The PDK used here is IHP SG13G2 with a modified .lib file: the timing, capacitance and power values were changed, while the .lef, .gds and wire RC files are unchanged. All results below are for the modified .lib, and differ from what the original PDK gives.

--- config.mk ---
export PLATFORM = ihp-sg13g2
export DESIGN_NAME = mux_scan_sampler
export DESIGN_NICKNAME = d
export VERILOG_FILES = /design/src/rtl/mux_scan_pkg.sv /design/src/rtl/next_ch_finder.sv /design/src/rtl/mux_scan_sampler.sv
export SDC_FILE = /design/constraint.sdc
export NUM_CORES = 1
export LEC_CHECK = 0
export ABC_AREA = 0
export BUFFER_PORTS_ARGS = -buffer_cell sg13g2_buf_2
export CELL_PAD_IN_SITES_DETAIL_PLACEMENT = 1
export CELL_PAD_IN_SITES_GLOBAL_PLACEMENT = 1
export CORE_AREA = 25 25 114 99
export DETAILED_ROUTE_END_ITERATION = 10
export DIE_AREA = 0 0 139 124
export LIB_FILES = /design/modified/sg13g2_stdcell_typ_1p20V_25C.lib
export PLACE_DENSITY = 0.77
export SYNTH_ARGS = -nofsm -noshare
export SYNTH_HDL_FRONTEND = slang
export SYNTH_SLANG_ARGS = --single-unit
--- constraint.sdc ---
create_clock -name clk -period 1.5 [get_ports clk]
set_clock_uncertainty 0.15 [all_clocks]
set_input_delay 0 -clock clk [delete_from_list [all_inputs] [get_ports clk]]
set_output_delay 0 -clock clk [all_outputs]
set_load 0.01 [all_outputs]
--- src/rtl/mux_scan_pkg.sv ---
// Shared types and constants for the 4:1 mux scan sampler.
// Channel count and select width are fixed by the mux it drives.
package mux_scan_pkg;

    localparam int NUM_CH = 4;
    localparam int SEL_W  = 2;

    typedef enum logic [0:0] {
        IDLE = 1'b0,
        SCAN = 1'b1
    } state_t;

    typedef logic [NUM_CH-1:0] ch_mask_t;

endpackage

--- src/rtl/next_ch_finder.sv ---
// Finds the next enabled channel above cur, or the lowest enabled
// channel when first is set; none_left flags that no channel qualifies.
module next_ch_finder
    import mux_scan_pkg::*;
(
    input  ch_mask_t         mask,
    input  logic [SEL_W-1:0] cur,
    input  logic             first,
    output logic [SEL_W-1:0] nxt,
    output logic             none_left
);

    // Descending walk so the lowest qualifying channel is written last.
    always_comb begin
        nxt       = '0;
        none_left = 1'b1;
        for (int k = NUM_CH - 1; k >= 0; k--) begin
            if (mask[k] && (first || (SEL_W'(k) > cur))) begin
                nxt       = SEL_W'(k);
                none_left = 1'b0;
            end
        end
    end

endmodule

--- src/rtl/mux_scan_sampler.sv ---
// Time-division scanner: steps the 4:1 mux select over enabled channels,
// holds each for dwell+1 cycles and assembles the samples into a frame.
module mux_scan_sampler
    import mux_scan_pkg::*;
#(
    parameter int DWELL_W = 4
) (
    input  logic               clk,
    input  logic               rst,
    input  logic               start,
    input  logic [DWELL_W-1:0] dwell,
    input  logic [NUM_CH-1:0]  ch_mask,
    input  logic               y_in,
    output logic [SEL_W-1:0]   sel,
    output logic               busy,
    output logic [NUM_CH-1:0]  frame,
    output logic               frame_valid
);

    state_t             state;
    ch_mask_t           mask_q;
    ch_mask_t           shadow;
    ch_mask_t           frame_nxt;
    ch_mask_t           find_mask;
    logic [DWELL_W-1:0] dwell_q;
    logic [DWELL_W-1:0] cnt;
    logic               idle;
    logic [SEL_W-1:0]   nxt_ch;
    logic               none_left;

    assign idle      = (state == IDLE);
    assign find_mask = idle ? ch_mask : mask_q;

    // In IDLE the finder picks the first channel of the incoming mask;
    // in SCAN it advances past sel within the latched mask.
    next_ch_finder u_find (
        .mask      (find_mask),
        .cur       (sel),
        .first     (idle),
        .nxt       (nxt_ch),
        .none_left (none_left)
    );

    always_comb begin
        frame_nxt      = shadow;
        frame_nxt[sel] = y_in;
    end

    always_ff @(posedge clk) begin
        if (rst) begin
            state       <= IDLE;
            sel         <= '0;
            busy        <= 1'b0;
            frame       <= '0;
            frame_valid <= 1'b0;
            mask_q      <= '0;
            dwell_q     <= '0;
            cnt         <= '0;
            shadow      <= '0;
        end else begin
            frame_valid <= 1'b0;
            unique case (state)
                IDLE: begin
                    if (start) begin
                        if (ch_mask != '0) begin
                            mask_q  <= ch_mask;
                            dwell_q <= dwell;
                            sel     <= nxt_ch;
                            cnt     <= dwell;
                            shadow  <= '0;
                            busy    <= 1'b1;
                            state   <= SCAN;
                        end else begin
                            frame       <= '0;
                            frame_valid <= 1'b1;
                        end
                    end
                end
                SCAN: begin
                    if (cnt != '0) begin
                        cnt <= cnt - DWELL_W'(1);
                    end else begin
                        shadow[sel] <= y_in;
                        if (!none_left) begin
                            sel <= nxt_ch;
                            cnt <= dwell_q;
                        end else begin
                            frame       <= frame_nxt;
                            frame_valid <= 1'b1;
                            busy        <= 1'b0;
                            state       <= IDLE;
                        end
                    end
                end
                default: state <= IDLE;
            endcase
        end
    end

endmodule

--- ihp-sg13g2_excerpts/config.mk ---
# Excerpt of ihp-sg13g2/config.mk
# The design's config.mk overrides what is set with ?=.
export DONT_USE_CELLS += \
sg13g2_lgcp_1 \
sg13g2_sighold \
sg13g2_slgcp_1 \
sg13g2_dfrbp_2
export IO_PLACER_V ?= Metal2
export IO_PLACER_H ?= Metal3
export MIN_ROUTING_LAYER    ?= Metal2
export MAX_ROUTING_LAYER    ?= Metal5
--- ihp-sg13g2_excerpts/tech.lef ---
# Excerpt of ihp-sg13g2/lef/sg13g2_tech.lef
LAYER Metal2
  TYPE ROUTING ;
  DIRECTION VERTICAL ;
  PITCH 0.48 ;
  WIDTH 0.20 ;
END Metal2
LAYER Metal3
  TYPE ROUTING ;
  DIRECTION HORIZONTAL ;
  PITCH 0.42 ;
  WIDTH 0.20 ;
END Metal3
LAYER Metal4
  TYPE ROUTING ;
  DIRECTION VERTICAL ;
  PITCH 0.48 ;
  WIDTH 0.20 ;
END Metal4
LAYER Metal5
  TYPE ROUTING ;
  DIRECTION HORIZONTAL ;
  PITCH 0.42 ;
  WIDTH 0.20 ;
END Metal5
# Excerpt of ihp-sg13g2/lef/sg13g2_stdcell.lef
SITE CoreSite
  CLASS CORE ;
  SIZE 0.48 BY 3.78 ;
END CoreSite
--- ihp-sg13g2_excerpts/setRC.tcl ---
# Excerpt of ihp-sg13g2/setRC.tcl
# kohm/um and pF/um, for estimates until the routed wires are extracted.
set_layer_rc -layer Metal2 -resistance 2.53519E-03 -capacitance 1.69121E-04
set_layer_rc -layer Metal3 -resistance 1.54329E-03 -capacitance 1.82832E-04
set_layer_rc -layer Metal4 -resistance 6.31424E-04 -capacitance 1.66454E-04
set_layer_rc -layer Metal5 -resistance 6.84051E-04 -capacitance 8.57431E-05
set_wire_rc -signal -resistance 2.07259E-03 -capacitance 1.73072E-04
set_wire_rc -clock -resistance 2.48603E-03 -capacitance 1.44812E-04
--- ihp-sg13g2_excerpts/modified/cells.lib ---
/* modified .lib: these are not the original PDK's values */
/* Excerpt of the modified library that the flow read. It holds, for a selection of cell families,
   the type with the most total area after synthesis. It also covers part of the worst setup path
   after layout. Some of that path's arcs have their delay table, with only the index points near
   the path's slews and loads. Further tables are examples, with their first few index points only.
   Everything else is left out. */
/* /design/modified/sg13g2_stdcell_typ_1p20V_25C.lib (modified) */
library (sg13g2_stdcell_typ_1p20V_25C) {
  delay_model : table_lookup;
  capacitive_load_unit (1,pf);
  leakage_power_unit : "1pW";
  time_unit : "1ns";
  voltage_unit : "1V";
  input_threshold_pct_fall : 50;
  input_threshold_pct_rise : 50;
  nom_voltage : 1.2;
  output_threshold_pct_fall : 50;
  output_threshold_pct_rise : 50;
  slew_lower_threshold_pct_fall : 20;
  slew_lower_threshold_pct_rise : 20;
  slew_upper_threshold_pct_fall : 80;
  slew_upper_threshold_pct_rise : 80;
  power_lut_template (POWER_7x7ds1) {
    variable_1 : input_transition_time;
    variable_2 : total_output_net_capacitance;
  }
  lu_table_template (TIMING_DELAY_7x7ds1) {
    variable_1 : input_net_transition;
    variable_2 : total_output_net_capacitance;
  }
  power_lut_template (passive_POWER_7x1ds1) {
    variable_1 : input_transition_time;
  }
  cell (sg13g2_a21oi_1) {
    area : 9.072;
    cell_leakage_power : 83.5682;
    pin (Y) {
      direction : "output";
      function : "!((A1*A2)+B1)";
      timing () {
        related_pin : "A1";
        timing_sense : negative_unate;
        timing_type : combinational;
        cell_rise (TIMING_DELAY_7x7ds1) {
          index_1 ("0.0186, 0.0966");
          index_2 ("0.001, 0.0234, 0.039");
          values ( \
            "0.0548849, 0.209083, 0.314421", \
            "0.0849979, 0.24706, 0.352894" \
          );
        }
      }
      internal_power () {
        related_pin : "B1";
        rise_power (POWER_7x7ds1) {
          index_1 ("0.0186, 0.0966");
          index_2 ("0.001, 0.0234");
          values ( \
            "0.00178587, 0.00214219", \
            "0.00173854, 0.00194401" \
          );
        }
      }
    }
    pin (A1) {
      direction : "input";
      capacitance : 0.00201933;
    }
    pin (A2) {
      direction : "input";
      capacitance : 0.00204316;
    }
    pin (B1) {
      direction : "input";
      capacitance : 0.00192845;
    }
  }
  cell (sg13g2_and3_1) {
    area : 12.7008;
    cell_leakage_power : 67.4645;
    pin (X) {
      direction : "output";
      function : "(A*B*C)";
      timing () {
        related_pin : "A";
        timing_sense : positive_unate;
        timing_type : combinational;
        cell_rise (TIMING_DELAY_7x7ds1) {
          index_1 ("0.0186, 0.0966, 0.174");
          index_2 ("0.001, 0.0234");
          values ( \
            "0.0719203, 0.132406", \
            "0.09736, 0.158254", \
            "0.115879, 0.178002" \
          );
        }
      }
    }
    pin (A) {
      direction : "input";
      capacitance : 0.001775;
    }
    pin (B) {
      direction : "input";
      capacitance : 0.00176009;
    }
    pin (C) {
      direction : "input";
      capacitance : 0.00176574;
    }
  }
  cell (sg13g2_buf_1) {
    area : 7.2576;
    pin (X) {
      direction : "output";
      function : "A";
      timing () {
        related_pin : "A";
        timing_sense : positive_unate;
        timing_type : combinational;
        cell_rise (TIMING_DELAY_7x7ds1) {
          index_1 ("0.0186, 0.0966");
          index_2 ("0.001, 0.0234");
          values ( \
            "0.0467188, 0.108396", \
            "0.0779958, 0.140274" \
          );
        }
      }
    }
    pin (A) {
      direction : "input";
      capacitance : 0.00165227;
    }
  }
  cell (sg13g2_buf_4) {
    area : 14.5152;
    cell_leakage_power : 209.159;
    pin (X) {
      direction : "output";
      function : "A";
    }
    pin (A) {
      direction : "input";
      capacitance : 0.00270257;
    }
  }
  cell (sg13g2_dfrbpq_1) {
    area : 48.9888;
    cell_leakage_power : 255.258;
    pin (Q) {
      direction : "output";
      function : "IQ";
      timing () {
        related_pin : "CLK";
        timing_sense : non_unate;
        timing_type : rising_edge;
        cell_rise (TIMING_DELAY_7x7ds1) {
          index_1 ("0.0186, 0.0966, 0.174");
          index_2 ("0.001, 0.0234");
          values ( \
            "0.154749, 0.21934", \
            "0.191944, 0.257105", \
            "0.217356, 0.282398" \
          );
        }
      }
    }
    pin (CLK) {
      direction : "input";
      capacitance : 0.00285277;
      internal_power () {
        rise_power (passive_POWER_7x1ds1) {
          index_1 ("0.0186, 0.0966");
          values ( \
            "0.0111573, 0.0107671" \
          );
        }
      }
    }
    pin (D) {
      direction : "input";
      capacitance : 0.00146221;
    }
    pin (RESET_B) {
      direction : "input";
      capacitance : 0.00523926;
    }
    ff (IQ,IQN) {
      clear : "RESET_B'";
      clocked_on : "CLK";
      next_state : "D";
    }
  }
  cell (sg13g2_inv_1) {
    area : 5.4432;
    cell_leakage_power : 30.2415;
    pin (Y) {
      direction : "output";
      function : "!(A)";
      timing () {
        related_pin : "A";
        timing_sense : negative_unate;
        timing_type : combinational;
        cell_rise (TIMING_DELAY_7x7ds1) {
          index_1 ("0.0186, 0.0966");
          index_2 ("0.001, 0.0234, 0.039");
          values ( \
            "0.0213873, 0.0882928, 0.133262", \
            "0.0414267, 0.132474, 0.179236" \
          );
        }
      }
    }
    pin (A) {
      direction : "input";
      capacitance : 0.00232263;
    }
  }
  cell (sg13g2_mux2_1) {
    area : 18.144;
    cell_leakage_power : 206.925;
    pin (X) {
      direction : "output";
      function : "(!S*A0)+(S*A1)";
      timing () {
        related_pin : "A0";
        timing_sense : positive_unate;
        timing_type : combinational;
        cell_rise (TIMING_DELAY_7x7ds1) {
          index_1 ("0.0186, 0.0966, 0.174");
          index_2 ("0.001, 0.0234");
          values ( \
            "0.0614324, 0.116346", \
            "0.0890472, 0.144219", \
            "0.107839, 0.163705" \
          );
        }
      }
    }
    pin (A0) {
      direction : "input";
      capacitance : 0.00205761;
    }
    pin (A1) {
      direction : "input";
      capacitance : 0.00213461;
    }
    pin (S) {
      direction : "input";
      capacitance : 0.00373723;
    }
  }
  cell (sg13g2_nand2_1) {
    area : 7.2576;
    cell_leakage_power : 38.9979;
    pin (Y) {
      direction : "output";
      function : "!(A*B)";
      internal_power () {
        related_pin : "B";
        rise_power (POWER_7x7ds1) {
          index_1 ("0.0186, 0.0966, 0.174");
          index_2 ("0.001, 0.0234, 0.039");
          values ( \
            "0.00128516, 0.00138236, 0.0013661", \
            "0.00118465, 0.00129268, 0.0012961", \
            "0.0012613, 0.00125205, 0.0012765" \
          );
        }
      }
    }
    pin (A) {
      direction : "input";
      capacitance : 0.00210673;
    }
    pin (B) {
      direction : "input";
      capacitance : 0.00217403;
    }
  }
  cell (sg13g2_nand3_1) {
    area : 9.072;
    pin (Y) {
      direction : "output";
      function : "!(A*B*C)";
      timing () {
        related_pin : "B";
        timing_sense : negative_unate;
        timing_type : combinational;
        cell_fall (TIMING_DELAY_7x7ds1) {
          index_1 ("0.0966, 0.174, 0.3294");
          index_2 ("0.001, 0.0234, 0.039");
          values ( \
            "0.101505, 0.285523, 0.405165", \
            "0.123439, 0.325902, 0.447633", \
            "0.153014, 0.394915, 0.526097" \
          );
        }
      }
    }
    pin (A) {
      direction : "input";
      capacitance : 0.00210223;
    }
    pin (B) {
      direction : "input";
      capacitance : 0.00219693;
    }
    pin (C) {
      direction : "input";
      capacitance : 0.00217479;
    }
  }
  cell (sg13g2_nor2_1) {
    area : 7.2576;
    cell_leakage_power : 60.5342;
    pin (Y) {
      direction : "output";
      function : "!(A+B)";
    }
    pin (A) {
      direction : "input";
      capacitance : 0.0022197;
    }
    pin (B) {
      direction : "input";
      capacitance : 0.00213091;
    }
  }
  cell (sg13g2_nor2b_1) {
    area : 9.072;
    pin (Y) {
      direction : "output";
      function : "!(A+!B_N)";
      timing () {
        related_pin : "A";
        timing_sense : negative_unate;
        timing_type : combinational;
        cell_fall (TIMING_DELAY_7x7ds1) {
          index_1 ("0.0186, 0.0966");
          index_2 ("0.001, 0.0234");
          values ( \
            "0.0181479, 0.0611814", \
            "0.0357557, 0.099424" \
          );
        }
      }
    }
    pin (A) {
      direction : "input";
      capacitance : 0.00213414;
    }
    pin (B_N) {
      direction : "input";
      capacitance : 0.00165413;
    }
  }
  cell (sg13g2_o21ai_1) {
    area : 9.072;
    cell_leakage_power : 81.0496;
    pin (Y) {
      direction : "output";
      function : "!((A1+A2)*B1)";
      timing () {
        related_pin : "A2";
        timing_sense : negative_unate;
        timing_type : combinational;
        cell_rise (TIMING_DELAY_7x7ds1) {
          index_1 ("0.0186, 0.0966, 0.174");
          index_2 ("0.001, 0.0234");
          values ( \
            "0.0462022, 0.170928", \
            "0.0694389, 0.199074", \
            "0.0857482, 0.226568" \
          );
        }
      }
    }
    pin (A1) {
      direction : "input";
      capacitance : 0.00225894;
    }
    pin (A2) {
      direction : "input";
      capacitance : 0.0022382;
    }
    pin (B1) {
      direction : "input";
      capacitance : 0.00215045;
    }
  }
  cell (sg13g2_or2_1) {
    area : 9.072;
    cell_leakage_power : 90.767;
    pin (X) {
      direction : "output";
      function : "(A+B)";
      timing () {
        related_pin : "A";
        timing_sense : positive_unate;
        timing_type : combinational;
        cell_fall (TIMING_DELAY_7x7ds1) {
          index_1 ("0.0186, 0.0966, 0.174");
          index_2 ("0.001, 0.0234");
          values ( \
            "0.0862373, 0.14636", \
            "0.113542, 0.174429", \
            "0.132613, 0.195066" \
          );
        }
      }
    }
    pin (A) {
      direction : "input";
      capacitance : 0.00170344;
    }
    pin (B) {
      direction : "input";
      capacitance : 0.00158501;
    }
  }
  cell (sg13g2_tiehi) {
    area : 7.2576;
    cell_leakage_power : 32.517;
    pin (L_HI) {
      direction : "output";
      function : "1";
    }
  }
  cell (sg13g2_xor2_1) {
    area : 14.5152;
    cell_leakage_power : 138.613;
    pin (X) {
      direction : "output";
      function : "(A^B)";
      timing () {
        related_pin : "A";
        timing_sense : non_unate;
        timing_type : combinational;
        cell_rise (TIMING_DELAY_7x7ds1) {
          index_1 ("0.0186, 0.0966");
          index_2 ("0.001, 0.0234, 0.039");
          values ( \
            "0.0663606, 0.215454, 0.317567", \
            "0.0986937, 0.252857, 0.355303" \
          );
        }
      }
    }
    pin (A) {
      direction : "input";
      capacitance : 0.0052282;
    }
    pin (B) {
      direction : "input";
      capacitance : 0.00467341;
    }
  }
}
The following results are with the modified .lib, not the original.
# ---- Yosys cells after proc, flatten, opt, wreduce, memory -nomap -nowiden
# Index checks and enable logic that the tools add are counted.
dict set report classes {
  addsub 1
  n_lt_le_gt_ge 5
  n_eq_ne 7
  mux 46
  bitwise 1
  reduce_logical 16
}
# operator n
set ops {}
lappend ops {{$mux W4} 12}
lappend ops {{$pmux W4 S2} 3}
lappend ops {{$mux W1} 17}
lappend ops {{$mux W2} 8}
lappend ops {{$reduce_and A4 Y1} 3}
lappend ops {{$reduce_and A3 Y1} 3}
lappend ops {{$ne A2 B2 Y1 const B} 4}
lappend ops {{$reduce_bool A4 Y1} 2}
lappend ops {{$pmux W1 S2} 3}
lappend ops {{$logic_and A1 B1 Y1} 5}
lappend ops {{$bwmux W4} 1}
lappend ops {{$gt A2 B2 Y1 const A} 2}
lappend ops {{$ne A2 B1 Y1 const B} 2}
lappend ops {{$pmux W2 S2} 1}
lappend ops {{$sub A4 B1 Y4 const B} 1}
lappend ops {{$logic_or A1 B1 Y1} 3}
lappend ops {{$lt A2 B3 Y1 const B} 1}
lappend ops {{$ne A3 B2 Y1 const B} 1}
lappend ops {{$demux W1 S2} 1}
lappend ops {{$ge A2 B1 Y1 const B} 1}
lappend ops {{$gt A1 B2 Y1 const A} 1}
lappend ops {{$not A1 Y1} 1}
dict set report totals {
  register_bits 25
  elab_cells 85
}

# ---- Depth between registers and ports, before layout
dict set report depth {
  word_depth 10
  mapped_depth 7
}

# ---- Hierarchy
# Synthesis repeated with hierarchy kept, for this count alone.
dict set report hier_totals {
  hier_cells 164
  hier_area_um2 2650.8
}
# module instances cells_each area_each_um2 seq_area_each_um2
set by_module_without_submodules {}
lappend by_module_without_submodules {mux_scan_sampler 1 147 2491.2 1224.7}
lappend by_module_without_submodules {next_ch_finder 1 17 159.7 0.0}

# ---- Worst setup path before layout
# OpenSTA, ideal clock, no wires.
dict set report synth_timing {
  kind {register to register}
  from {register cnt[0]}
  to {register frame[0]}
  setup_time_ns 0.125
  arrival_ns 0.759
  t_required_ns 1.225
  slack_ns 0.467
  path_stages_with_launch 7
  n_path_buf 2
  period_less_slack_ns 1.033
  cell_sequence {dfrbpq_1 -> nor4_2 -> nand3_1 -> buf_4 -> buf_8 -> nand3_1 -> a21oi_2}
}
dict set report synth_via {
  elab_chain_cells 3
}
# element line_no
set synth_lines {}
lappend synth_lines {{start, declared} mux_scan_sampler.sv:26} ;# logic [DWELL_W-1:0] cnt;
lappend synth_lines {{start signal, assigned} mux_scan_sampler.sv:69} ;# cnt <= dwell;
lappend synth_lines {{start signal, assigned} mux_scan_sampler.sv:81} ;# cnt <= cnt - DWELL_W'(1);
lappend synth_lines {{start signal, assigned} mux_scan_sampler.sv:86} ;# cnt <= dwell_q;
lappend synth_lines {{$reduce_bool A4 Y1} mux_scan_sampler.sv:80} ;# if (cnt != '0) begin
lappend synth_lines {{$ne A2 B2 Y1 (no line)} n/a}
lappend synth_lines {{$reduce_and A4 Y1 (no line)} n/a}
lappend synth_lines {{end signal, assigned} mux_scan_sampler.sv:88} ;# frame <= frame_nxt;
lappend synth_lines {{end, declared} mux_scan_sampler.sv:16} ;# output logic [NUM_CH-1:0] frame,
# No other way between the ends.
# A chain may end at the register's enable or synchronous reset.

# ---- Worst setup path after layout
dict set report layout_timing {
  from {register sel[1]}
  to {register frame[2]}
}
dict set report layout_via {
  elab_chain_cells 9
}
# element line_no
set layout_lines {}
lappend layout_lines {{start, declared} mux_scan_sampler.sv:14} ;# output logic [SEL_W-1:0] sel,
lappend layout_lines {{start signal, assigned} mux_scan_sampler.sv:68} ;# sel <= nxt_ch;
lappend layout_lines {{start signal, assigned} mux_scan_sampler.sv:85} ;# sel <= nxt_ch;
lappend layout_lines {{branches (longest 9 deep; another with $lt A2 B3 Y1)} n/a}
# Several ways; the timed one is not identified. The select of a mux whose other input is x is not followed.

# ---- Use of the excerpt's cells after synthesis
# lib_cell n total_area_um2
set synth_cell_usage {}
lappend synth_cell_usage {dfrbpq_1 24 1175.7}
lappend synth_cell_usage {a21oi_1 19 172.4}
lappend synth_cell_usage {nand2_1 16 116.1}
lappend synth_cell_usage {nand3_1 11 99.8}
lappend synth_cell_usage {mux2_1 5 90.7}
lappend synth_cell_usage {o21ai_1 10 90.7}
lappend synth_cell_usage {or2_1 6 54.4}
lappend synth_cell_usage {and3_1 4 50.8}
lappend synth_cell_usage {nor2_1 7 50.8}
lappend synth_cell_usage {inv_1 9 49.0}
lappend synth_cell_usage {buf_4 2 29.0}
lappend synth_cell_usage {buf_1 3 21.8}
lappend synth_cell_usage {xor2_1 1 14.5}
lappend synth_cell_usage {nor2b_1 1 9.1}
lappend synth_cell_usage {tiehi 1 7.3}
lappend synth_cell_usage {{types not in the excerpt (18)} 37 458.9}
lappend synth_cell_usage {total 156 2491.0}

# ---- Cell delays on the worst setup path of the routed design
# With extracted wires. A load is pins plus wire; the timer also models wire resistance, so a delay can differ from the table's value at that load.
dict set report layout_launch {
  kind {register to register}
  launch_clk_at_ns 0.1761
}
# lib_cell pins edge_in_out input_wire_delay_ns input_transition_ns load_pF cell_delay_ns t_out_ns
set layout_path_arcs {}
lappend layout_path_arcs {dfrbpq_1 {CLK -> Q} {rise -> rise} 0.0000 0.0462 0.0222 0.2290 0.4051}
lappend layout_path_arcs {buf_1 {A -> X} {rise -> rise} 0.0002 0.0961 0.0180 0.1250 0.5303}
lappend layout_path_arcs {nor2b_1 {A -> Y} {rise -> fall} 0.0002 0.0769 0.0088 0.0516 0.5821}
lappend layout_path_arcs {o21ai_1 {A2 -> Y} {fall -> rise} 0.0001 0.0364 0.0091 0.0972 0.6794}
lappend layout_path_arcs {nand3_1 {B -> Y} {rise -> fall} 0.0001 0.0973 0.0083 0.1618 0.8413}
lappend layout_path_arcs {buf_1 {A -> X} {fall -> fall} 0.0001 0.1322 0.0255 0.1471 0.9885}
lappend layout_path_arcs {or2_1 {A -> X} {fall -> fall} 0.0004 0.0809 0.0032 0.1140 1.1029}
lappend layout_path_arcs {a21oi_1 {A1 -> Y} {fall -> rise} 0.0000 0.0267 0.0026 0.0693 1.1722}
dict set report layout_capture {
  arrival_ns 1.1723
  t_required_ns 1.3976
  slack_ns 0.2254
}

The following results are with the modified .lib, not the original.
==> qor.csv <==
stage;metric;value;unit
cts;Longest Clk Path Bufs;2;
cts;CTS tree;built;
cts;Skew-Pair Late Insertion Delay;0.18;ns
floorplan;core area;0.006343;sq mm
cts;clock root buffer;buf_4;
timing;final setup fails;0;
floorplan;Die Ht;124;um
critical_path;Max stage delay on crit path;0.23;ns
synth;syn_area_per_cell;15.97;sq um
critical_path;Worst Setup Path Type;reg -> reg;
final_layout;Fill cells;452;
synth;Yosys reg bits;24;
floorplan;Cell Rows;19;
detailed_routing;Metal4 wire len;36;um
worst_hold_path;min-delay worst type;reg -> reg;
detailed_routing;WL Metal2;2935;um
job;max-cap violation count;0;
critical_path;critical path required time;1.40;ns
synth;Yosys top cell area share;47.20;%
timing;setup TNS;0;ns
grt;grt ovf;0;
final_layout;diode count;0;
cts;post-CTS resize count;0;
timing;max-fanout violation count;0;
grt;vias in the first global route;1379;
detailed_routing;drt initial violations;67;
timing;Final Max Tran Viols;0;
detailed_routing;drt drc;0;
detailed_routing;routed vias;1247;
grt;first-pass GRT wire length;8690;um
synth;register area share after synthesis;47.20;%
cts;clock buffer count from CTS;5;
floorplan;Die X;139;um
critical_path;CP startpoint kind;flip-flop;
pwr;leakage power;110.6;nW
detailed_routing;DR WL/cell;23.52;um
final_layout;share of layout cells above drive strength 1;18.35;%
critical_path;CP max stage cell;dfrbpq_1;
grt;initial antenna violation count;0;
floorplan;I/O Pins;20;
synth;YS warnings;1;
timing;worst slew pin tran;0.2204;ns
cts;clock slew at reported path FFs;0.05;ns
pwr;PwrDens;455.6;mW/mm^2
synth;Post-Syn Area;0.002491;sq mm
detailed_routing;1st-pass router iterations;4;
synth;cell type with the highest aggregate area in the netlist;dfrbpq_1;
timing;Tcrit/Tclk final;84.98;%
final_layout;nets;232;
critical_path;critical path capture point type;flip-flop;
critical_path;critical path arrival;1.17;ns
synth;count of different cell masters after synthesis;33;
cts;clock sinks;24;
cts;H-tree Lvls;2;
critical_path;Reg2Reg Setup Slack;0.23;ns
floorplan;die area;0.01724;sq mm
detailed_routing;remaining antenna violation count;0;
timing;max_slew headroom;91.21;%
placement;DP HPWL;4063;um
timing;unrepaired setup endpoints after global routing;false;
grt;largest net degree at the start of global routing;9;
critical_path;CP cell instances;buf_1 -> nor2b_1 -> o21ai_1 -> nand3_1 -> buf_1 -> or2_1 -> a21oi_1;
run_status;outcome;complete, no violations;
critical_path;CP max FO;8;
detailed_routing;DR WL Metal3;2156;um
detailed_routing;final wirelength;5128;um
final_layout;Layout Utilization;48.57;%
final_layout;most frequent cells in the layout;24 x dfrbpq_1, 24 x tiehi, 19 x a21oi_1, 19 x buf_2, 16 x nand2_1;
timing;Peak Freq;784.5;MHz
critical_path;Most common cell on crit path;buf_1;
pwr;Worst VDD drop;4.448;mV
grt;Tot GR Track Use;4.326;%
critical_path;Top Family by Delay on Critical Path;simple AND/OR/NAND/NOR gates;
placement;number of I/O port buffers;19;
critical_path;CP bufs+invs;2;
timing;Hold Fails Final Rpt;0;
synth;Area contributors post-synth;dfrbpq_1 47%, a21oi_1 6.9%, nand2_1 4.7%, nand3_1 4.0%, mux2_1 3.6%;
floorplan;initial core utilization;39.27;%
timing;Period minus WS final;1.275;ns
final_layout;area delta synth->final;23.67;%
detailed_routing;vias per cell;5.720;
floorplan;TAP cells;0;
placement;RePlAce Congestion;0.4899;
synth;cell count after synthesis;156;
-- sequential cells by signal, indices dropped and copies added (netlist names) --
register / flops
mask_q: 3
cnt: 4
dwell_q: 4
shadow: 4
sel: 2
state: 1
frame: 4
busy: 1
frame_valid: 1
-- logic make-up (layout without fill, tap and decap cells) --
kind of cell | count (synthesis) | count (layout) | synth area share (%)
other | 1 | 24 | 0.2914
AOI/OAI and AO/OA | 42 | 42 | 17.33
muxes | 5 | 5 | 3.642
buffers and inverters | 16 | 55 | 5.244
xor gates and xnor gates | 1 | 1 | 0.5827
and+or+nand+nor | 67 | 67 | 25.71
DFF | 24 | 24 | 47.20
-- where the power goes --
part / internal, mW / switching [mW]
clock: 0.103 / 0.133
sequential: 0.930 / 0.0250
combinational: 0.0947 / 0.117
-- stage by stage --
step	setup WS [ns]	hold WS (ns)	power (mW)	instances	instance area, sq um
CTS	0.2299	0.1645	1.413	218	3081
global route	0.08440	0.1737	1.476	218	3081
detailed placement	0.2517	0.02018	1.161	202	2829
global placement	0.3036	0.01464	1.152	202	2829
floorplan	0.4666	-0.09401	1.094	179	2658
finish	0.2253	0.1543	1.404	218	3081
-- what timing repair did --
action                     in CTS  in global routing
hold endpoints to repair       22                  0
setup buffers                   0                  0
setup endpoints to repair       0                  0
hold buffers                   11                  0
-- path summary, 6_finish.rpt --
| check | start | end | cells after the start |
|---|---|---|---|
| max | sel[1] | frame[2] | 7 |
| max reg2reg | sel[1] | frame[2] | 7 |
| min reg2reg | busy | busy | 2 |
| min | busy | busy | 2 |
-- layer usage --
metal	GRT usage, %	share of wire (%)	up-vias
Metal2	11.68	57	576
Metal5	0	0	-
Metal1	-	-	662
Metal4	0	0.70	0
Metal3	6.253	42	9
-- tightest hold or removal path, stage by stage (launching register included) --
cell and delay (ns):
dfrbpq_1 0.17, a21oi_1 0.07, nor2_1 0.03
-- Yosys cell counts --
master / count
inv_2: 1
nand2_1: 16
nor3_1: 2
inv_1: 9
a21oi_1: 19
buf_8: 1
a21oi_2: 5
and3_1: 4
and2_1: 3
nand4_1: 2
nand3_1: 11
tiehi: 1
nor3_2: 1
nand3b_1: 3
nor2b_2: 1
nor2_1: 7
xor2_1: 1
mux2_1: 5
or2_1: 6
nor2b_1: 1
nor2_2: 3
dfrbpq_1: 24
a22oi_1: 4
buf_4: 2
nor4_2: 1
nand2b_1: 1
buf_1: 3
o21ai_1: 10
a21o_1: 3
a221oi_1: 1
nand2b_2: 1
nand2_2: 3
or4_1: 1
-- cell type report --
| cell class | instances | area (sq um) | area share (%) |
|---|---|---|---|
| multi-input cells | 115 | 1178 | 38.22 |
| flip-flops and latches | 24 | 1176 | 38.16 |
| repair buffers | 40 | 424.6 | 13.78 |
| tie cells | 24 | 174.2 | 5.654 |
| clock buffers | 5 | 72.58 | 2.356 |
| inverters | 10 | 56.25 | 1.826 |
No activity file was read; power rests on OpenSTA's default activity.
